**src/rtl/multicycle_control_fsm_pkg.sv**
```systemverilog
// multicycle_control_fsm_pkg: states, opcodes and control encodings shared by the control unit
package multicycle_control_fsm_pkg;
    typedef enum logic [3:0] {
        IDLE, FETCH, DECODE, MEM_ADDR, MEM_RD, LW_WB, MEM_WR,
        RTYPE_EX, R_WB, ADDI_EX, ADDI_WB, BRANCH, JUMP
    } state_t;
    localparam logic [5:0] OP_RTYPE = 6'b000000;
    localparam logic [5:0] OP_LW    = 6'b100011;
    localparam logic [5:0] OP_SW    = 6'b101011;
    localparam logic [5:0] OP_BEQ   = 6'b000100;
    localparam logic [5:0] OP_ADDI  = 6'b001000;
    localparam logic [5:0] OP_J     = 6'b000010;
    typedef enum logic [1:0] {ALU_ADD = 2'b00, ALU_SUB = 2'b01, ALU_FUNCT = 2'b10} alu_op_t;
    typedef enum logic [1:0] {SRCB_REG = 2'b00, SRCB_FOUR = 2'b01, SRCB_IMM = 2'b10} alu_src_b_t;
    typedef enum logic [1:0] {PC_ALU = 2'b00, PC_BRANCH = 2'b01, PC_JUMP = 2'b10} pc_src_t;
    typedef struct packed {
        logic       pc_write;
        logic       pc_write_cond;
        logic       ir_write;
        logic       branch;
        logic       mem_read;
        logic       mem_write;
        logic       mem_to_reg;
        logic       reg_write;
        logic       reg_dst;
        logic       alu_src_a;
        alu_src_b_t alu_src_b;
        alu_op_t    alu_op;
        pc_src_t    pc_source;
    } ctrl_t;
    function automatic logic op_valid(logic [5:0] op);
        return op inside {OP_RTYPE, OP_LW, OP_SW, OP_BEQ, OP_ADDI, OP_J};
    endfunction
endpackage

```
**src/rtl/multicycle_control_fsm_if.sv**
```systemverilog
// multicycle_control_fsm_if: IR/datapath inputs to the control unit and its decoded control outputs
interface multicycle_control_fsm_if #(parameter int CNT_W = 32);
    logic             run;
    logic [5:0]       opcode;
    logic             zero;
    logic             mem_ready;
    logic             PCWrite;
    logic             PCWriteCond;
    logic             IRWrite;
    logic             Branch;
    logic             MemRead;
    logic             MemWrite;
    logic             MemtoReg;
    logic             RegWrite;
    logic             RegDst;
    logic             ALUSrcA;
    logic [1:0]       ALUSrcB;
    logic [1:0]       ALUOp;
    logic [1:0]       PCSource;
    logic             illegal_op;
    logic [CNT_W-1:0] instr_count;
    logic             busy;
    modport master (
        output run, opcode, zero, mem_ready,
        input  PCWrite, PCWriteCond, IRWrite, Branch, MemRead, MemWrite, MemtoReg,
               RegWrite, RegDst, ALUSrcA, ALUSrcB, ALUOp, PCSource, illegal_op, instr_count, busy
    );
    modport slave (
        input  run, opcode, zero, mem_ready,
        output PCWrite, PCWriteCond, IRWrite, Branch, MemRead, MemWrite, MemtoReg,
               RegWrite, RegDst, ALUSrcA, ALUSrcB, ALUOp, PCSource, illegal_op, instr_count, busy
    );
endinterface

```
**src/rtl/multicycle_control_fsm_control_decode.sv**
```systemverilog
// control_decode: Moore map from control state to the datapath control vector
module control_decode
    import multicycle_control_fsm_pkg::*;
(
    input  state_t state,
    output ctrl_t  ctrl
);
    always_comb begin
        ctrl = '0;
        case (state)
            FETCH: begin
                ctrl.mem_read  = 1'b1;
                ctrl.ir_write  = 1'b1;
                ctrl.alu_src_b = SRCB_FOUR;
            end
            DECODE: ctrl.alu_src_b = SRCB_IMM;
            MEM_ADDR, ADDI_EX: begin
                ctrl.alu_src_a = 1'b1;
                ctrl.alu_src_b = SRCB_IMM;
            end
            MEM_RD: ctrl.mem_read = 1'b1;
            LW_WB: begin
                ctrl.reg_write  = 1'b1;
                ctrl.mem_to_reg = 1'b1;
            end
            MEM_WR: ctrl.mem_write = 1'b1;
            RTYPE_EX: begin
                ctrl.alu_src_a = 1'b1;
                ctrl.alu_op    = ALU_FUNCT;
            end
            R_WB: begin
                ctrl.reg_write = 1'b1;
                ctrl.reg_dst   = 1'b1;
            end
            ADDI_WB: ctrl.reg_write = 1'b1;
            BRANCH: begin
                ctrl.branch        = 1'b1;
                ctrl.pc_write_cond = 1'b1;
                ctrl.alu_src_a     = 1'b1;
                ctrl.alu_op        = ALU_SUB;
                ctrl.pc_source     = PC_BRANCH;
            end
            JUMP: begin
                ctrl.pc_write  = 1'b1;
                ctrl.pc_source = PC_JUMP;
            end
            default: ;
        endcase
    end
endmodule

```
**src/rtl/multicycle_control_fsm.sv**
```systemverilog
// multicycle_control_fsm: multi-cycle main control sequencer with memory stall and retire counter
module multicycle_control_fsm
    import multicycle_control_fsm_pkg::*;
#(
    parameter int CNT_W = 32
) (
    input logic clk,
    input logic rst,
    multicycle_control_fsm_if.slave bus
);
    state_t           state, state_nx;
    ctrl_t            ctrl;
    logic [CNT_W-1:0] count;
    logic             illegal;
    logic             retire;
    logic             bad_op;

    control_decode u_decode (.state(state), .ctrl(ctrl));

    always_ff @(posedge clk) begin
        if (rst) begin
            state   <= IDLE;
            count   <= '0;
            illegal <= 1'b0;
        end else begin
            state   <= state_nx;
            count   <= count + CNT_W'(retire);
            illegal <= bad_op;
        end
    end

    // run is only consulted when an instruction ends or is discarded, so one in flight always completes
    always_comb begin
        bad_op   = (state == DECODE) && !op_valid(bus.opcode);
        retire   = (state inside {LW_WB, R_WB, ADDI_WB, BRANCH, JUMP}) || (state == MEM_WR && bus.mem_ready);
        state_nx = state;
        case (state)
            IDLE:     state_nx = bus.run ? FETCH : IDLE;
            FETCH:    state_nx = bus.mem_ready ? DECODE : FETCH;
            DECODE: begin
                case (bus.opcode)
                    OP_RTYPE:     state_nx = RTYPE_EX;
                    OP_LW, OP_SW: state_nx = MEM_ADDR;
                    OP_BEQ:       state_nx = BRANCH;
                    OP_ADDI:      state_nx = ADDI_EX;
                    OP_J:         state_nx = JUMP;
                    default:      state_nx = bus.run ? FETCH : IDLE;
                endcase
            end
            MEM_ADDR: state_nx = (bus.opcode == OP_SW) ? MEM_WR : MEM_RD;
            MEM_RD:   state_nx = bus.mem_ready ? LW_WB : MEM_RD;
            RTYPE_EX: state_nx = R_WB;
            ADDI_EX:  state_nx = ADDI_WB;
            default:  ;
        endcase
        if (retire) state_nx = bus.run ? FETCH : IDLE;
    end

    // the PC advances by 4 only once the fetch has actually returned the instruction
    assign bus.PCWrite     = ctrl.pc_write | (state == FETCH && bus.mem_ready);
    assign bus.PCWriteCond = ctrl.pc_write_cond;
    assign bus.IRWrite     = ctrl.ir_write;
    assign bus.Branch      = ctrl.branch;
    assign bus.MemRead     = ctrl.mem_read;
    assign bus.MemWrite    = ctrl.mem_write;
    assign bus.MemtoReg    = ctrl.mem_to_reg;
    assign bus.RegWrite    = ctrl.reg_write;
    assign bus.RegDst      = ctrl.reg_dst;
    assign bus.ALUSrcA     = ctrl.alu_src_a;
    assign bus.ALUSrcB     = ctrl.alu_src_b;
    assign bus.ALUOp       = ctrl.alu_op;
    assign bus.PCSource    = ctrl.pc_source;
    assign bus.illegal_op  = illegal;
    assign bus.instr_count = count;
    assign bus.busy        = (state != IDLE);
endmodule

```
**src/flat_wrapper.sv**
```systemverilog
// flat-port wrapper written by rule: the top's interface ports become plain ports
module multicycle_control_fsm_flat import multicycle_control_fsm_pkg::*;
#(
    parameter int CNT_W = 32
)
  (clk, rst, bus_run, bus_opcode, bus_zero, bus_mem_ready, bus_PCWrite, bus_PCWriteCond, bus_IRWrite, bus_Branch, bus_MemRead, bus_MemWrite, bus_MemtoReg, bus_RegWrite, bus_RegDst, bus_ALUSrcA, bus_ALUSrcB, bus_ALUOp, bus_PCSource, bus_illegal_op, bus_instr_count, bus_busy);
  multicycle_control_fsm_if #(.CNT_W(CNT_W)) bus_i ();
  input logic clk;
  input logic rst;
  input wire logic [$bits(bus_i.run)-1:0] bus_run;
  input wire logic [$bits(bus_i.opcode)-1:0] bus_opcode;
  input wire logic [$bits(bus_i.zero)-1:0] bus_zero;
  input wire logic [$bits(bus_i.mem_ready)-1:0] bus_mem_ready;
  output wire logic [$bits(bus_i.PCWrite)-1:0] bus_PCWrite;
  output wire logic [$bits(bus_i.PCWriteCond)-1:0] bus_PCWriteCond;
  output wire logic [$bits(bus_i.IRWrite)-1:0] bus_IRWrite;
  output wire logic [$bits(bus_i.Branch)-1:0] bus_Branch;
  output wire logic [$bits(bus_i.MemRead)-1:0] bus_MemRead;
  output wire logic [$bits(bus_i.MemWrite)-1:0] bus_MemWrite;
  output wire logic [$bits(bus_i.MemtoReg)-1:0] bus_MemtoReg;
  output wire logic [$bits(bus_i.RegWrite)-1:0] bus_RegWrite;
  output wire logic [$bits(bus_i.RegDst)-1:0] bus_RegDst;
  output wire logic [$bits(bus_i.ALUSrcA)-1:0] bus_ALUSrcA;
  output wire logic [$bits(bus_i.ALUSrcB)-1:0] bus_ALUSrcB;
  output wire logic [$bits(bus_i.ALUOp)-1:0] bus_ALUOp;
  output wire logic [$bits(bus_i.PCSource)-1:0] bus_PCSource;
  output wire logic [$bits(bus_i.illegal_op)-1:0] bus_illegal_op;
  output wire logic [$bits(bus_i.instr_count)-1:0] bus_instr_count;
  output wire logic [$bits(bus_i.busy)-1:0] bus_busy;
  assign bus_i.run = bus_run;
  assign bus_i.opcode = bus_opcode;
  assign bus_i.zero = bus_zero;
  assign bus_i.mem_ready = bus_mem_ready;
  assign bus_PCWrite = bus_i.PCWrite;
  assign bus_PCWriteCond = bus_i.PCWriteCond;
  assign bus_IRWrite = bus_i.IRWrite;
  assign bus_Branch = bus_i.Branch;
  assign bus_MemRead = bus_i.MemRead;
  assign bus_MemWrite = bus_i.MemWrite;
  assign bus_MemtoReg = bus_i.MemtoReg;
  assign bus_RegWrite = bus_i.RegWrite;
  assign bus_RegDst = bus_i.RegDst;
  assign bus_ALUSrcA = bus_i.ALUSrcA;
  assign bus_ALUSrcB = bus_i.ALUSrcB;
  assign bus_ALUOp = bus_i.ALUOp;
  assign bus_PCSource = bus_i.PCSource;
  assign bus_illegal_op = bus_i.illegal_op;
  assign bus_instr_count = bus_i.instr_count;
  assign bus_busy = bus_i.busy;
  multicycle_control_fsm #(.CNT_W(CNT_W)) u_core (.clk(clk), .rst(rst), .bus(bus_i));
endmodule
```
**config.mk**
```make
export PLATFORM = ihp-sg13g2
export DESIGN_NAME = multicycle_control_fsm_flat
export DESIGN_NICKNAME = d
export VERILOG_FILES = /design/src/rtl/multicycle_control_fsm_pkg.sv /design/src/rtl/multicycle_control_fsm_if.sv /design/src/rtl/multicycle_control_fsm_control_decode.sv /design/src/rtl/multicycle_control_fsm.sv /design/src/flat_wrapper.sv
export SDC_FILE = /design/constraint.sdc
export NUM_CORES = 1
export LEC_CHECK = 0
export BUFFER_PORTS_ARGS = -buffer_cell sg13g2_buf_2
export CAP_MARGIN = 20
export CORE_UTILIZATION = 45
export DETAILED_ROUTE_END_ITERATION = 6
export MAX_ROUTING_LAYER = Metal4
export PLACE_DENSITY = 0.71
export SYNTH_ARGS = -nofsm -noshare
export SYNTH_HDL_FRONTEND = slang
export SYNTH_SLANG_ARGS = --single-unit
```
**constraint.sdc**
```tcl
create_clock -name clk -period 1.3 [get_ports clk]
set_clock_uncertainty 0.15 [all_clocks]
set_input_delay 0.065 -clock clk [delete_from_list [all_inputs] [get_ports clk]]
set_output_delay 0.065 -clock clk [all_outputs]
set_load 0.02 [all_outputs]
```
**ihp-sg13g2_excerpts/config.mk**
```make
# Some lines of ihp-sg13g2/config.mk
# A value set with ?= is a default, which the design's own settings replace.
export DONT_USE_CELLS += \
sg13g2_lgcp_1 \
sg13g2_sighold \
sg13g2_slgcp_1 \
sg13g2_dfrbp_2
export IO_PLACER_V ?= Metal2
export IO_PLACER_H ?= Metal3
export MIN_ROUTING_LAYER    ?= Metal2
export MAX_ROUTING_LAYER    ?= Metal5
```
**ihp-sg13g2_excerpts/tech.lef**
```lef
# Some lines of ihp-sg13g2/lef/sg13g2_tech.lef
LAYER Metal1
  TYPE ROUTING ;
  DIRECTION HORIZONTAL ;
  PITCH 0.42 ;
  WIDTH 0.16 ;
END Metal1
LAYER Metal2
  TYPE ROUTING ;
  DIRECTION VERTICAL ;
  PITCH 0.48 ;
  WIDTH 0.20 ;
END Metal2
LAYER Metal3
  TYPE ROUTING ;
  DIRECTION HORIZONTAL ;
  PITCH 0.42 ;
  WIDTH 0.20 ;
END Metal3
LAYER Metal4
  TYPE ROUTING ;
  DIRECTION VERTICAL ;
  PITCH 0.48 ;
  WIDTH 0.20 ;
END Metal4
LAYER Metal5
  TYPE ROUTING ;
  DIRECTION HORIZONTAL ;
  PITCH 0.42 ;
  WIDTH 0.20 ;
END Metal5
# Some lines of ihp-sg13g2/lef/sg13g2_stdcell.lef
SITE CoreSite
  CLASS CORE ;
  SIZE 0.48 BY 3.78 ;
END CoreSite
```
**ihp-sg13g2_excerpts/setRC.tcl**
```tcl
# Some lines of ihp-sg13g2/setRC.tcl
# Resistance in kohm and capacitance in pF, per um of wire. Final timing uses extracted values instead.
set_layer_rc -layer Metal2 -resistance 2.53519E-03 -capacitance 1.69121E-04
set_layer_rc -layer Metal3 -resistance 1.54329E-03 -capacitance 1.82832E-04
set_layer_rc -layer Metal4 -resistance 6.31424E-04 -capacitance 1.66454E-04
set_layer_rc -layer Metal5 -resistance 6.84051E-04 -capacitance 8.57431E-05
set_wire_rc -signal -resistance 2.07259E-03 -capacitance 1.73072E-04
set_wire_rc -clock -resistance 2.48603E-03 -capacitance 1.44812E-04
```
**ihp-sg13g2_excerpts/cells.lib**
```liberty
/* An excerpt, not the whole library; the values are those that the flow read. Cells: for some kinds
   of gate, the type with the most total area after synthesis of the first run. Some cells of the
   worst setup path after synthesis of the first run are included. Some of that path's arcs have
   their delay table, with only the index points near the path's slews and loads. Of an arc's
   conditions, only those that set its delay on the path are kept. Other cells, attributes and
   tables are omitted. */
/* ihp-sg13g2/lib/sg13g2_stdcell_typ_1p20V_25C.lib */
library (sg13g2_stdcell_typ_1p20V_25C) {
  delay_model : table_lookup;
  capacitive_load_unit (1,pf);
  leakage_power_unit : "1pW";
  time_unit : "1ns";
  voltage_unit : "1V";
  nom_temperature : 25;
  nom_voltage : 1.2;
  operating_conditions (sg13g2_stdcell_typ_1p20V_25C) {
    process : 1;
    temperature : 25;
    voltage : 1.2;
  }
  lu_table_template (TIMING_DELAY_7x7ds1) {
    variable_1 : input_net_transition;
    variable_2 : total_output_net_capacitance;
  }
  cell (sg13g2_a21o_1) {
    area : 12.7008;
    pin (X) {
      direction : "output";
      function : "((A1*A2)+B1)";
      timing () {
        related_pin : "B1";
        timing_sense : positive_unate;
        timing_type : combinational;
        when : "(A1 * !A2)";
        cell_fall (TIMING_DELAY_7x7ds1) {
          index_1 ("0.0186, 0.0966");
          index_2 ("0.001, 0.0234, 0.039");
          values ( \
            "0.0901402, 0.154753, 0.190701", \
            "0.12255, 0.187535, 0.223801" \
          );
        }
      }
    }
    pin (A1) {
      direction : "input";
      capacitance : 0.00271758;
    }
    pin (A2) {
      direction : "input";
      capacitance : 0.00280734;
    }
    pin (B1) {
      direction : "input";
      capacitance : 0.00263163;
    }
  }
  cell (sg13g2_a21oi_1) {
    area : 9.072;
    cell_leakage_power : 114.477;
    pin (Y) {
      direction : "output";
      function : "!((A1*A2)+B1)";
      timing () {
        related_pin : "A2";
        timing_sense : negative_unate;
        timing_type : combinational;
        cell_rise (TIMING_DELAY_7x7ds1) {
          index_1 ("0.0186, 0.0966, 0.174");
          index_2 ("0.001, 0.0234, 0.039");
          values ( \
            "0.0549455, 0.186451, 0.276798", \
            "0.0831245, 0.219637, 0.310125", \
            "0.100136, 0.247476, 0.338835" \
          );
        }
      }
    }
    pin (A1) {
      direction : "input";
      capacitance : 0.00301392;
    }
    pin (A2) {
      direction : "input";
      capacitance : 0.00304949;
    }
    pin (B1) {
      direction : "input";
      capacitance : 0.00287829;
    }
  }
  cell (sg13g2_buf_4) {
    area : 14.5152;
    pin (X) {
      direction : "output";
      function : "A";
      timing () {
        related_pin : "A";
        timing_sense : positive_unate;
        timing_type : combinational;
        cell_fall (TIMING_DELAY_7x7ds1) {
          index_1 ("0.0186, 0.0966");
          index_2 ("0.001, 0.0936");
          values ( \
            "0.0624446, 0.126646", \
            "0.0998451, 0.165055" \
          );
        }
      }
    }
    pin (A) {
      direction : "input";
      capacitance : 0.00370215;
    }
  }
  cell (sg13g2_dfrbpq_1) {
    area : 48.9888;
    cell_leakage_power : 510.516;
    pin (Q) {
      direction : "output";
      function : "IQ";
      timing () {
        related_pin : "CLK";
        timing_sense : non_unate;
        timing_type : rising_edge;
        cell_rise (TIMING_DELAY_7x7ds1) {
          index_1 ("0.0186, 0.0966");
          index_2 ("0.001, 0.0234, 0.039, 0.0648");
          values ( \
            "0.156312, 0.221556, 0.264872, 0.336742", \
            "0.193883, 0.259702, 0.303134, 0.374646" \
          );
        }
      }
    }
    pin (CLK) {
      direction : "input";
      capacitance : 0.00276968;
    }
    pin (D) {
      direction : "input";
      capacitance : 0.00141962;
    }
    pin (RESET_B) {
      direction : "input";
      capacitance : 0.00508666;
    }
    ff (IQ,IQN) {
      clear : "RESET_B'";
      clocked_on : "CLK";
      next_state : "D";
    }
  }
  cell (sg13g2_nand4_1) {
    area : 10.8864;
    pin (Y) {
      direction : "output";
      function : "!(A*B*C*D)";
      timing () {
        related_pin : "B";
        timing_sense : negative_unate;
        timing_type : combinational;
        cell_fall (TIMING_DELAY_7x7ds1) {
          index_1 ("0.0966, 0.174, 0.3294");
          index_2 ("0.001, 0.0234");
          values ( \
            "0.0971045, 0.281225", \
            "0.115536, 0.311595", \
            "0.142168, 0.366828" \
          );
        }
      }
    }
    pin (A) {
      direction : "input";
      capacitance : 0.00287103;
    }
    pin (B) {
      direction : "input";
      capacitance : 0.00301034;
    }
    pin (C) {
      direction : "input";
      capacitance : 0.00302907;
    }
    pin (D) {
      direction : "input";
      capacitance : 0.00299934;
    }
  }
  cell (sg13g2_nor2_1) {
    area : 7.2576;
    cell_leakage_power : 82.9235;
    pin (Y) {
      direction : "output";
      function : "!(A+B)";
    }
    pin (A) {
      direction : "input";
      capacitance : 0.00304068;
    }
    pin (B) {
      direction : "input";
      capacitance : 0.00291906;
    }
  }
  cell (sg13g2_o21ai_1) {
    area : 9.072;
    cell_leakage_power : 126.64;
    pin (Y) {
      direction : "output";
      function : "!((A1+A2)*B1)";
    }
    pin (A1) {
      direction : "input";
      capacitance : 0.00337155;
    }
    pin (A2) {
      direction : "input";
      capacitance : 0.0033406;
    }
    pin (B1) {
      direction : "input";
      capacitance : 0.00320963;
    }
  }
  cell (sg13g2_or3_1) {
    area : 12.7008;
    pin (X) {
      direction : "output";
      function : "(A+B+C)";
      timing () {
        related_pin : "C";
        timing_sense : positive_unate;
        timing_type : combinational;
        cell_fall (TIMING_DELAY_7x7ds1) {
          index_1 ("0.0186, 0.0966, 0.174");
          index_2 ("0.001, 0.0234, 0.039");
          values ( \
            "0.11264, 0.18736, 0.225768", \
            "0.141305, 0.216676, 0.254781", \
            "0.164365, 0.241043, 0.27962" \
          );
        }
      }
    }
    pin (A) {
      direction : "input";
      capacitance : 0.00259423;
    }
    pin (B) {
      direction : "input";
      capacitance : 0.00252763;
    }
    pin (C) {
      direction : "input";
      capacitance : 0.00240308;
    }
  }
  cell (sg13g2_or3_2) {
    area : 14.5152;
    pin (X) {
      direction : "output";
      function : "(A+B+C)";
      timing () {
        related_pin : "A";
        timing_sense : positive_unate;
        timing_type : combinational;
        cell_fall (TIMING_DELAY_7x7ds1) {
          index_1 ("0.174, 0.3294");
          index_2 ("0.001, 0.0468, 0.078");
          values ( \
            "0.214708, 0.30635, 0.347315", \
            "0.246853, 0.341083, 0.382763" \
          );
        }
      }
    }
    pin (A) {
      direction : "input";
      capacitance : 0.00258569;
    }
    pin (B) {
      direction : "input";
      capacitance : 0.00252154;
    }
    pin (C) {
      direction : "input";
      capacitance : 0.00239671;
    }
  }
}
```
=== Yosys cells after proc, flatten, opt, wreduce, memory -nomap -nowiden ===
Cells that the tools add are included.

* Register bits: 37
* Bits in latches: 0
* Memory bits (read-only): 0
* Logic and storage cells: 57
* Memories: 0
* Bits in writable memories: 0
* Output and inout port bits: 50

* Bitwise gates (word level): 1
* Add/subtract/negate cells: 1
* Divide/modulo/power cells: 0
* Eq/ne operators: 17
* Muxes and demuxes: 19
* Reductions and logical operators: 16
* Multipliers: 0
* Shift operators: 0
* Magnitude comparators: 0

{| class="wikitable"
|+ Operators with widths
! cell !! count
|-
| $add 32x1->32 || 1
|-
| $pmux 4 s7 || 1
|-
| $eq 4x4->1 const B || 5
|-
| $pmux 4 s5 || 1
|-
| $eq 4x3->1 const B || 4
|-
| $eq 6x6->1 const B || 2
|-
| $pmux 2 s2 || 3
|-
| $mux 1 || 11
|-
| $eq 4x2->1 const B || 2
|-
| $reduce_bool 8->1 || 1
|-
| $eq 6x2->1 const B || 1
|-
| $eq 6x3->1 const B || 1
|-
| $eq 6x4->1 const B || 1
|-
| $logic_not 6->1 || 1
|-
| $reduce_bool 6->1 || 1
|-
| $reduce_or 3->1 || 2
|-
| $reduce_bool 5->1 || 1
|-
| $eq 4x1->1 const B || 1
|-
| $logic_not 4->1 || 1
|-
| $mux 2 || 2
|-
| $mux 4 || 1
|-
| $reduce_bool 4->1 || 1
|-
| $reduce_or 2->1 || 2
|-
| $reduce_or 4->1 || 1
|-
| 4 further kinds || 6
|}

=== Longest topological paths before layout ===
Gate-level depths: netlist of the first run.

* Depth after elaboration: 5
* Depth in mapped cells: 9

=== Modules after synthesis ===
Synthesis of the first run repeated with hierarchy kept, for this count alone.

* Cells, all modules: 314
* Area, all modules: 4496.0 um^2

{| class="wikitable"
|+ By module, submodules not included
! module !! times used !! area an instance (um^2) !! cells an instance
|-
| multicycle_control_fsm || 1 || 4258.4 || 288
|-
| control_decode || 1 || 237.7 || 26
|}

=== Worst setup path before layout of the first run ===
No wires, ideal clock.

* Kind: reg2reg
* From: register u_core.count[1], in the netlist u_core.bus.instr_count[1]
* To: register u_core.count[15], in the netlist u_core.bus.instr_count[15]
* Arrival: 1.175 ns
* Setup time: 0.126 ns
* Required time: 1.024 ns
* Cell stages (with the launch flop): 8
* Setup slack: -0.152 ns
* Period minus slack after synthesis: 1.452 ns
* Cell sequence: dfrbpq_1 > nand4_1 > or3_2 > a21o_1 > buf_4 > buf_4 > or3_1 > a21oi_1

* Word-level cells in the longest chain between the ends: 1

{| class="wikitable"
|+ Ends and longest elaborated chain
! what !! RTL line !! RTL
|-
| start: declaration || multicycle_control_fsm.sv:13 || <nowiki>logic [CNT_W-1:0] count;</nowiki>
|-
| start signal: assignment || multicycle_control_fsm.sv:27 || <nowiki>count <= count + CNT_W'(retire);</nowiki>
|-
| $add 32x1->32 || multicycle_control_fsm.sv:27 ||
|}

No other way between the ends.
A chain may end at the register's enable or synchronous reset.

=== Final worst setup path of the first run ===
* From: register u_core.count[1], in the netlist u_core.bus.instr_count[1]
* To: register u_core.count[14], in the netlist u_core.bus.instr_count[14]

The elaborated chain is that of the path after synthesis.

=== The excerpt's cells in the synthesized netlist of the first run ===
{| class="wikitable"
|+ Cells by type
! cell type !! count !! area of all instances (um^2)
|-
| dfrbpq_1 || 37 || 1812.6
|-
| o21ai_1 || 26 || 235.9
|-
| a21oi_1 || 25 || 226.8
|-
| nor2_1 || 29 || 210.5
|-
| nand4_1 || 15 || 163.3
|-
| or3_1 || 11 || 139.7
|-
| a21o_1 || 5 || 63.5
|-
| buf_4 || 2 || 29.0
|-
| or3_2 || 1 || 14.5
|-
| types not in the excerpt (23) || 140 || 1415.1
|-
| all cells || 291 || 4310.9
|}

=== Cell delays on the worst setup path before layout of the first run ===
No wires, ideal clock.

* Kind: reg2reg
* Launch clock arrival: 0.0000 ns

{| class="wikitable"
|+ Arcs
! cell type !! pins !! edges !! input slew (ns) !! load (pF) !! arc delay (ns)
|-
| dfrbpq_1 || CLK -> Q || rise -> rise || 0.0000 || 0.0350 || 0.2446
|-
| nand4_1 || B -> Y || rise -> fall || 0.1495 || 0.0162 || 0.2397
|-
| or3_2 || A -> X || fall -> fall || 0.2178 || 0.0026 || 0.2269
|-
| a21o_1 || B1 -> X || fall -> fall || 0.0424 || 0.0036 || 0.1074
|-
| buf_4 || A -> X || fall -> fall || 0.0294 || 0.0156 || 0.0778
|-
| buf_4 || A -> X || fall -> fall || 0.0274 || 0.0321 || 0.0883
|-
| or3_1 || C -> X || fall -> fall || 0.0393 || 0.0030 || 0.1269
|-
| a21oi_1 || A2 -> Y || fall -> rise || 0.0363 || 0.0014 || 0.0638
|}

* Arrival: 1.1754 ns
* Required time: 1.0238 ns
* Setup slack: -0.1515 ns

==> results of run 1 <==
routing by layer:
layer | wire [um] | vias up
Metal5 | 0 | -
Metal4 | 314 | 0
Metal3 | 3730 | 49
Metal2 | 5580 | 1085
Metal1 | - | 1370
timing repair:
item,in CTS,in global routing
hold endpoints to repair,4,0
setup buffers,8,12
pin swaps,12,16
hold buffers,3,0
setup endpoints to repair,23,36
gates resized for setup,22,37
where the power goes:
group | switching (mW) | total [mW] | internal (mW)
registers | 0.00383 | 1.55 | 1.55
clock network | 0.277 | 0.573 | 0.295
logic | 0.103 | 0.191 | 0.0878
total | 0.384 | 2.31 | 1.93
cells in the final DEF (no fill, tap or decap), drive strengths merged, types with 4 or more instances in the layout:
cell type,Yosys,final
dfrbpq,37,37
and3,4,4
or3,12,12
nor3,10,10
a21oi,26,26
a21o,5,5
mux2,10,10
xnor2,8,8
nand2,17,17
nor2,29,29
o21ai,26,26
buf,24,166
nor2b,17,17
inv,10,13
or2,4,4
nand3,10,10
nand2b,8,8
nand4,15,15
tiehi,1,37
or4,4,4
worst max path at each step:
stage,startpoint,slack (ns),cells after the start,endpoint
after floorplan,u_core.bus.instr_count[2]$_SDFF_PP0_,-0.07,7,u_core.bus.instr_count[15]$_SDFF_PP0_
after global placement,u_core.bus.instr_count[3]$_SDFF_PP0_,-0.01,7,u_core.bus.instr_count[26]$_SDFF_PP0_
after detailed placement,u_core.state[1]$_SDFFE_PP0P_,-0.05,7,u_core.bus.instr_count[5]$_SDFF_PP0_
after CTS,u_core.bus.instr_count[1]$_SDFF_PP0_,-0.03,7,u_core.bus.instr_count[17]$_SDFF_PP0_
after global routing,u_core.bus.instr_count[5]$_SDFF_PP0_,-0.12,7,u_core.bus.instr_count[29]$_SDFF_PP0_
final,u_core.bus.instr_count[1]$_SDFF_PP0_,-0.05,7,u_core.bus.instr_count[14]$_SDFF_PP0_
metrics by stage:
stage	TNS (ns)	hold slack [ns]	power, mW
3_3_place_gp	-0.0339	0.125	1.71
2_1_floorplan	-0.363	0.0334	1.66
4_1_cts	-0.223	0.0150	2.30
5_1_grt	-1.83	0.0369	2.40
6_report	-0.365	0.0265	2.31
3_5_place_dp	-0.342	0.127	1.71
area by class of cell:
class	instances	area share, %
clock inverters	3	0.262
flip-flops and latches	37	29.6
repair buffers	156	25.2
multi-input cells	219	37.1
tie cells	37	4.30
inverters	10	0.873
clock buffers	13	2.56
sequential cells by signal (all words and copies together), names as in the netlist:
signal / flops
u_core.state: 4
u_core.bus.instr_count: 32
u_core.bus.illegal_op: 1
worst max-delay path: stages (launching register included):
cell	delay [ns]
dfrbpq_2	0.19
nand4_1	0.12
buf_4	0.11
or3_2	0.18
a21o_2	0.18
buf_8	0.10
or3_1	0.14
a21oi_2	0.07
logic make-up (layout without fill, tap and decap cells):
logic type,after synthesis,in the layout
simple gates,138,138
buf+inv,34,182
xor+xnor,8,8
other cells,1,37
compound gates,63,63
mux,10,10
flops,37,37
==> results.toml, run 1 <==
[synthesis]
yosys_most_used_dff = "dfrbpq_1"
yosys.cell_types.count = 32
synth-warning-count = 1
synth_top_area_share_pct = 42.0
syn-mean-instance-area_um2 = 14.8
synthTopCellsByCount = "dfrbpq_1, nor2_1, o21ai_1"
netlist_area_um2 = 4310
gate_count_of_the_mapped_netlist = 291
ys_top_cells_by_area = "dfrbpq_1, o21ai_1, a21oi_1"
netlist.top_cell.by_area = "dfrbpq_1"
synth.ff_latch_count = 37
yosysMostFrequentCell = "dfrbpq_1"
synthSimpleGateAreaFrac_pct = 30.5
seq_area_frac_synth_pct = 42.0
synth_compound_area_share_pct = 14.3
combinational_family_with_the_most_area_after_synthesis = "simple AND/OR/NAND/NOR gates"
muxShareOfSynthArea_pct = 4.21
yosys.area_share.xor_xnor_pct = 2.69

[sta]
final.period_utilization_pct = 104
final-max-slew-violation-count = 0
grt_setup_unrepaired = "true"
tightestPinTransition_ns = 0.242
slew-limit-headroom_pct = 90.4
timing.final.crit_period_ns = 1.35
final_critical_path_setup_slack_ns = -0.0548
setup_viol = 11
hold_viol = 0
drv_fanout = 0
fmax_ghz = 0.738

[routing]
avgViaCountPerCell = 5.27
postRouteWirelength_um = 9630
wl_per_cell_um = 20.3
initialDrtViolationCount = 119
via_count = 2504
first_pass_drt_iterations = 4
remaining_drc_errors = 0
ant_nets = 0

[worst_setup_path]
worst_r2r_path_depth = 7
worstSetupStartpointType = "flop"
critical_path.max_fanout = 7
crit_type = "reg2reg"
r2r_setup_slack_ns = -0.05
end_kind = "flop"
worst_r2r_startpoint = "u_core.bus.instr_count[1]$_SDFF_PP0_"
worst_ep_arrival_time_ns = 1.30
required_ns = 1.25
regToRegEndpoint = "u_core.bus.instr_count[14]$_SDFF_PP0_"

[clocking]
numClockSinks = 37
cts-root-to-sink-buffers = 2
worstSkewPairLatency_ns = 0.23
cts.htree.levels = 3
clock-root-buffer = "buf_4"
cts-buffers-inserted = 9
path_clk_slew_ns = 0.04
cts_tree = "built"

[global_route]
globalRoutemetal4Util_pct = 0
globalRoute.busiestLayer = "Metal2"
initial_antenna_violation_count = 0
pin_count_of_the_biggest_net_entering_global_routing = 9
overflow = 0
grt_first_pass_wirelength_um = 15000
metal3_usage_pct = 10.2
via_count_of_the_first_global_routing_pass = 2548
global_route.usage.total_pct = 10.3
metal2_usage_pct = 20.8

[die]
initial_utilization_pct = 46.8
die_h_um = 133
placeableCoreArea_um2 = 9210
die_width_um = 133
boundaryPins = 61
floorplan.rows = 25
tap-cell-count = 0
floorplan.die_area_um2 = 17700

[finish]
final_design_area_no_fill_um2 = 6240
area_of_the_multi_input_gates_um2 = 2320
area.sequential_um2 = 1850
fillerInstances = 471
n_antenna_cell = 0
layout-area-overhead-vs-synth_pct = 44.7
layout.nets = 481
utilization_pct = 67.7
fraction_of_layout_cells_with_a_size_suffix_above_1_pct = 29.1
fin_cells = 475

[pwr]
worst_ir_drop_vdd_mv = 7.92
cellPowerDensity_nw_per_um2 = 371
power.leakage_nw = 224

[place]
globalplace.congestion = 0.614
numPortBuffers = 59
placed_cell_area_um2 = 5520
post-place-cells = 437
hpwl_um = 7300
pre_cts_setup_slack_ns = -0.0459

[min_path]
min-delay-path-class = "in2reg"
hold_end = "u_core.state[3]$_SDFFE_PP0P_"
min-delay-start = "bus_opcode[0]"
worst_hold_path.num_cells = 5

[outcome]
outcome = "finished, violations left"
failing_checks = "negative setup slack"

[flow_run]
cap_viol_max_count = 0
No activity file was read; power rests on OpenSTA's default activity.
==> run 2, diff against run 1 <==
ABC_AREA = 1   (was default)
CAP_MARGIN = default   (was 20)
PLACE_DENSITY = 0.73   (was 0.71)
==> run 2 against run 1 <==
The run still ends with negative setup slack unresolved. Critical endpoint is now u_core.bus.instr_count[31]$_SDFF_PP0_. First-iteration DRC count fell by 24%. Register-to-register slack worse by 0.82 ns. Critical path depth grew 10. Via count decreased by 15%. Non-clock buffer count down 3. Clock power is 3% lower. Cell count down 3.8%. Hold slack worse by 0.012 ns. Sequential share of layout area grew 3.2 points.
==> results.toml, run 2 <==
[worst_setup_path]
critical_path.max_stage_delay_ns = 0.21
worstSetupStartpointType = "flop"
worst_ep_arrival_time_ns = 2.12
r2r_setup_slack_ns = -0.87
required_ns = 1.25
regToRegEndpoint = "u_core.bus.instr_count[31]$_SDFF_PP0_"
worst_r2r_startpoint = "u_core.state[2]$_SDFFE_PP0P_"
worstPathCellList = "inv_2, nand2_2, nor2_1, nor2_2, nand3_1, nand4_1, nor3_2, nand4_1, nor3_2, nand4_1, nor3_2, nand3_1, nor3_2, buf_8, nand2_2, nand2b_2, nor2b_2"
slowest_cp_cell = "dfrbpq_2"
critical_path.max_fanout = 7
crit_path_start = "u_core.state[2]$_SDFFE_PP0P_"
path_common_cell = "nor3_2"
worst_r2r_path_depth = 17
crit_type = "reg2reg"
end_kind = "flop"

[synthesis]
yosys.cell_types.count = 26
yosysMostFrequentCell = "nor2_1"
synthTopCellsByCount = "nor2_1, dfrbpq_1, inv_1"
yosys_most_used_dff = "dfrbpq_1"
ys_top_cells_by_area = "dfrbpq_1, nor2_1, nor3_1"
synth.ff_latch_count = 37
netlist.top_cell.by_area = "dfrbpq_1"
syn-mean-instance-area_um2 = 14.0
seq_area_frac_synth_pct = 49.8
synth_top_area_share_pct = 49.8
netlist_area_um2 = 3640
gate_count_of_the_mapped_netlist = 260
synth-warning-count = 1

[die]
boundaryPins = 61
die_width_um = 125
placeableCoreArea_um2 = 7760
floorplan.die_area_um2 = 15600
tap-cell-count = 0
die_h_um = 125
initial_utilization_pct = 46.9
floorplan.rows = 23

[min_path]
min-delay-path-class = "in2reg"
hold_end = "u_core.state[2]$_SDFFE_PP0P_"
worst_hold_path.num_cells = 4
min-delay-start = "bus_opcode[2]"

[routing]
dr_wl_metal3_um = 3070
avgViaCountPerCell = 4.66
first_pass_drt_iterations = 4
routedLengthmetal2_um = 4770
route.metal4.wl_um = 161
wl_per_cell_um = 17.5
ant_nets = 0
remaining_drc_errors = 0
initialDrtViolationCount = 91
via_count = 2129
postRouteWirelength_um = 8000

[pwr]
power.leakage_nw = 171
cellPowerDensity_nw_per_um2 = 450
worst_ir_drop_vdd_mv = 4.91
total_power_mw = 2.50

[sta]
tns_ns = -16.64
final_critical_path_setup_slack_ns = -0.870
timing.final.crit_period_ns = 2.17
final-max-slew-violation-count = 0
grt_setup_unrepaired = "true"
slew-limit-headroom_pct = 92.2
fmax_ghz = 0.461
setup_viol = 37
final.period_utilization_pct = 167
hold_viol = 0
tightestPinTransition_ns = 0.196
drv_fanout = 0

[finish]
fillerInstances = 385
area.sequential_um2 = 1820
layout.nets = 464
area_of_the_multi_input_gates_um2 = 1700
n_antenna_cell = 0
layout-area-overhead-vs-synth_pct = 52.4
layout.cells.most_common = "buf_1"
most-common-layout-cells = "buf_1, buf_2, nor2_1, tiehi, dfrbpq_1"
final_design_area_no_fill_um2 = 5550
largest_register_ffs = 32
fraction_of_layout_cells_with_a_size_suffix_above_1_pct = 31.5

[clocking]
cts-buffers-inserted = 9
clock-root-buffer = "buf_4"
path_clk_slew_ns = 0.04
worstSkewPairLatency_ns = 0.23
numClockSinks = 37
cts-root-to-sink-buffers = 2
cts_tree = "built"
cts.htree.levels = 3

[global_route]
grt_first_pass_wirelength_um = 12300
via_count_of_the_first_global_routing_pass = 2115
pin_count_of_the_biggest_net_entering_global_routing = 9
initial_antenna_violation_count = 0
overflow = 0
global_route.usage.total_pct = 9.85

[place]
hpwl_um = 6260
placed_cell_area_um2 = 5010
numPortBuffers = 59
globalplace.congestion = 0.609

[outcome]
failing_checks = "negative setup slack"
outcome = "finished, violations left"

[flow_run]
cap_viol_max_count = 0
## run 2: changes by cell type in the layout (fill, tap and decap cells not counted), sizes merged, moves of 12 or more
cell and delta:
inv +28, nor2 +28, nor3 +23, a21oi -20, nand2 +16, o21ai -16
or3 -12
## run 2: worst max-delay path, delay by kind of cell, from the launching register on
family                 cells  cell delay, ns
DFF                        1            0.21
buffers and inverters      2            0.15
and+or+nand+nor           15            1.55
## run 2: report_power, final
group | switching, mW | internal (mW)
Combinational | 0.188 | 0.176
Clock | 0.271 | 0.286
Sequential | 0.0155 | 1.56
## run 2: cell families (layout without fill, tap and decap cells)
family,Yosys count,count (layout),share of synthesized area [%]
simple gates,157,157,37.1
buf+inv,45,206,7.38
flops,37,37,49.8
compound gates,19,19,5.13
other cells,1,37,0.199
xor+xnor,1,1,0.399
## run 2: timing repair
| item | CTS | global route |
|---|---|---|
| endpoints found under the setup margin | 35 | 41 |
| hold buffers | 2 | 0 |
| pin swaps | 3 | 7 |
| gates cloned | 0 | 0 |
| hold endpoints to repair | 5 | 0 |
| gates resized for setup | 21 | 31 |
| setup buffers | 25 | 10 |
## run 2: through the flow
stage | setup WS, ns | util, % | hold WS [ns] | instances
after floorplan | -1.07 | - | 0.0336 | 296
after global placement | -0.710 | 64.6 | 0.0785 | 428
after detailed placement | -0.824 | 64.6 | 0.0852 | 428
after CTS | -0.809 | 69.0 | 0.000526 | 453
after global routing | -1.02 | 71.5 | 0.0375 | 457
final | -0.870 | 71.5 | 0.0147 | 457
## run 2: worst max path at each step
stage | end | slack (ns)
2_1_floorplan | u_core.bus.instr_count[29]$_SDFF_PP0_ | -1.07
3_3_place_gp | u_core.bus.instr_count[29]$_SDFF_PP0_ | -0.71
3_5_place_dp | u_core.bus.instr_count[27]$_SDFF_PP0_ | -0.82
4_1_cts | u_core.bus.instr_count[31]$_SDFF_PP0_ | -0.81
5_1_grt | u_core.bus.instr_count[31]$_SDFF_PP0_ | -1.02
6_report | u_core.bus.instr_count[31]$_SDFF_PP0_ | -0.87
## run 2: cell type report
class                      instances  area share (%)
timing repair buffer             153            24.5
clock buffer                      12            2.75
multi-input combinational        177            30.6
sequential                        37            32.8
tie                               37            4.84
inverter                          38            4.25
clock inverter                     3           0.294
## run 2: per-layer routing
metal	vias up	part of all wire (%)	global-route usage [%]
Metal4	0	2.0	0
Metal3	41	38	9.59
Metal2	884	60	20.0
Metal1	1204	-	-
Metal5	-	0	-
==> run 3, diff against run 2 <==
CORE_MARGIN = 24   (was default)
PLACE_DENSITY = 0.71   (was 0.73)
clock period = 2.65 ns   (was 1.3 ns; I/O delays follow)
==> run 3 against run 2 <==
The flow now finishes without violations. Die area up 22%. Largest power group unchanged. Critical endpoint unchanged. Register-to-register slack better by 1.1 ns. Fmax down 12%. Sequential power down 51%. Combinational power down 67%. Clock power down 55%. Sequential share of layout area up 5.5 points. Highest routed layer unchanged. Hold slack better by 0.065 ns. Total power down 54%.
==> results.toml, run 3 (same netlist as run 2, synthesis figures left out) <==
[sta]
timing.final.crit_period_ns = 2.45
hold_viol = 0
setup_viol = 0
slew-limit-headroom_pct = 90.5
tightestPinTransition_ns = 0.239
final-max-slew-violation-count = 0
fmax_ghz = 0.407
final.period_utilization_pct = 92.6
final_critical_path_setup_slack_ns = 0.196
tns_ns = 0
drv_fanout = 0

[worst_setup_path]
path_common_cell = "nor3_2"
end_kind = "flop"
worst_ep_arrival_time_ns = 2.41
critical_path.max_fanout = 7
required_ns = 2.60
crit_type = "reg2reg"
critical_path.max_stage_delay_ns = 0.21
critical_path.n_buffers_inverters = 3
cp_top_family = "simple AND/OR/NAND/NOR gates"
worstSetupStartpointType = "flop"
worstPathCellList = "inv_2, nand2_2, nor2_2, nor2_1, nand3_1, nand4_1, nor3_2, nand4_1, buf_2, nor3_2, nand4_1, nor3_2, nand3_1, nor3_2, buf_8, nand2_2, nand2b_2, nor2b_2"
slowest_cp_cell = "dfrbpq_2"

[routing]
wl_per_cell_um = 18.9
dr_wl_metal3_um = 2860
postRouteWirelength_um = 7210
via_count = 1884
routedLengthmetal2_um = 4170
avgViaCountPerCell = 4.93
initialDrtViolationCount = 139
first_pass_drt_iterations = 4
remaining_drc_errors = 0
ant_nets = 0
route.metal4.wl_um = 179

[pwr]
cellPowerDensity_nw_per_um2 = 241
worst_ir_drop_vdd_mv = 1.87
power.leakage_nw = 202
total_power_mw = 1.14

[die]
die_h_um = 138
die_width_um = 138
floorplan.die_area_um2 = 19000
tap-cell-count = 0
initial_utilization_pct = 46.6
placeableCoreArea_um2 = 7800
floorplan.rows = 23
boundaryPins = 61

[finish]
largest_register_ffs = 32
area_of_the_multi_input_gates_um2 = 1560
final_design_area_no_fill_um2 = 4750
n_antenna_cell = 0
layout.cells.most_common = "buf_2"
layout-area-overhead-vs-synth_pct = 30.5
most-common-layout-cells = "buf_2, nor2_1, tiehi, inv_1, dfrbpq_1"
fillerInstances = 472
layout.nets = 392
area.sequential_um2 = 1820
fraction_of_layout_cells_with_a_size_suffix_above_1_pct = 25.4

[flow_run]
cap_viol_max_count = 0

[clocking]
cts-root-to-sink-buffers = 2
numClockSinks = 37
cts-buffers-inserted = 9
clock-root-buffer = "buf_4"
worstSkewPairLatency_ns = 0.22
cts.htree.levels = 3
path_clk_slew_ns = 0.04
cts_tree = "built"

[place]
pre_cts_setup_slack_ns = 0.0309
placed_cell_area_um2 = 4440
numPortBuffers = 59
globalplace.congestion = 0.612
hpwl_um = 5860

[outcome]
outcome = "finished, final reports clean"

[global_route]
via_count_of_the_first_global_routing_pass = 1747
overflow = 0
pin_count_of_the_biggest_net_entering_global_routing = 9
initial_antenna_violation_count = 0
global_route.usage.total_pct = 7.04
grt_first_pass_wirelength_um = 10800

[min_path]
min-delay-path-class = "in2reg"
run 3: metal layers:
| layer | track usage [%] | part of all wire, % | up-vias |
|---|---|---|---|
| Metal1 | - | - | 1064 |
| Metal2 | 13.6 | 58 | 792 |
| Metal3 | 7.39 | 40 | 28 |
| Metal4 | 0 | 2.5 | 0 |
| Metal5 | - | 0 | - |
run 3: final cells by class:
| cell class | instances | share of cell area (%) |
|---|---|---|
| clock buffer | 9 | 2.75 |
| multi-input combinational | 177 | 32.9 |
| tie | 37 | 5.66 |
| sequential | 37 | 38.3 |
| timing repair buffer | 81 | 15.4 |
| inverter | 38 | 4.62 |
| clock inverter | 3 | 0.344 |
run 3: where the power goes:
part	internal (mW)	total (mW)	switching, mW
logic	0.0437	0.119	0.0750
registers	0.767	0.775	0.00821
clock network	0.128	0.251	0.123
total	0.938	1.14	0.206
run 3: through the flow:
stage          instances  hold WS (ns)  util, %
2_1_floorplan        296         0.101        -
3_3_place_gp         356         0.131     56.9
3_5_place_dp         356         0.134     56.9
4_1_cts              370        0.0770     59.2
5_1_grt              382        0.0781     60.8
6_report             382        0.0800     60.8
run 3: worst reg2reg max path: cells and delay by family, from the launching register on:
kind / cells / stage delay [ns]
buffers and inverters: 3 / 0.26
flip-flops: 1 / 0.21
AND/OR/NAND/NOR: 15 / 1.72
run 3: final timing paths:
kind	to	slack (ns)	cells past startpoint	from
worst max-delay path	u_core.bus.instr_count[31]$_SDFF_PP0_	0.20	18	u_core.state[2]$_SDFFE_PP0P_
worst min-delay path	u_core.state[2]$_SDFFE_PP0P_	0.08	4	bus_opcode[2]
worst max register to register	u_core.bus.instr_count[31]$_SDFF_PP0_	0.20	18	u_core.state[2]$_SDFFE_PP0P_
worst min register to register	u_core.bus.instr_count[30]$_SDFF_PP0_	0.15	2	u_core.bus.instr_count[30]$_SDFF_PP0_
run 3: repair_timing:
item                                    in CTS  in global routing
setup buffers                                0                 12
endpoints found under the hold margin        4                  0
gates resized for setup                      0                  8
hold buffers                                 2                  0
endpoints found under the setup margin       0                 10
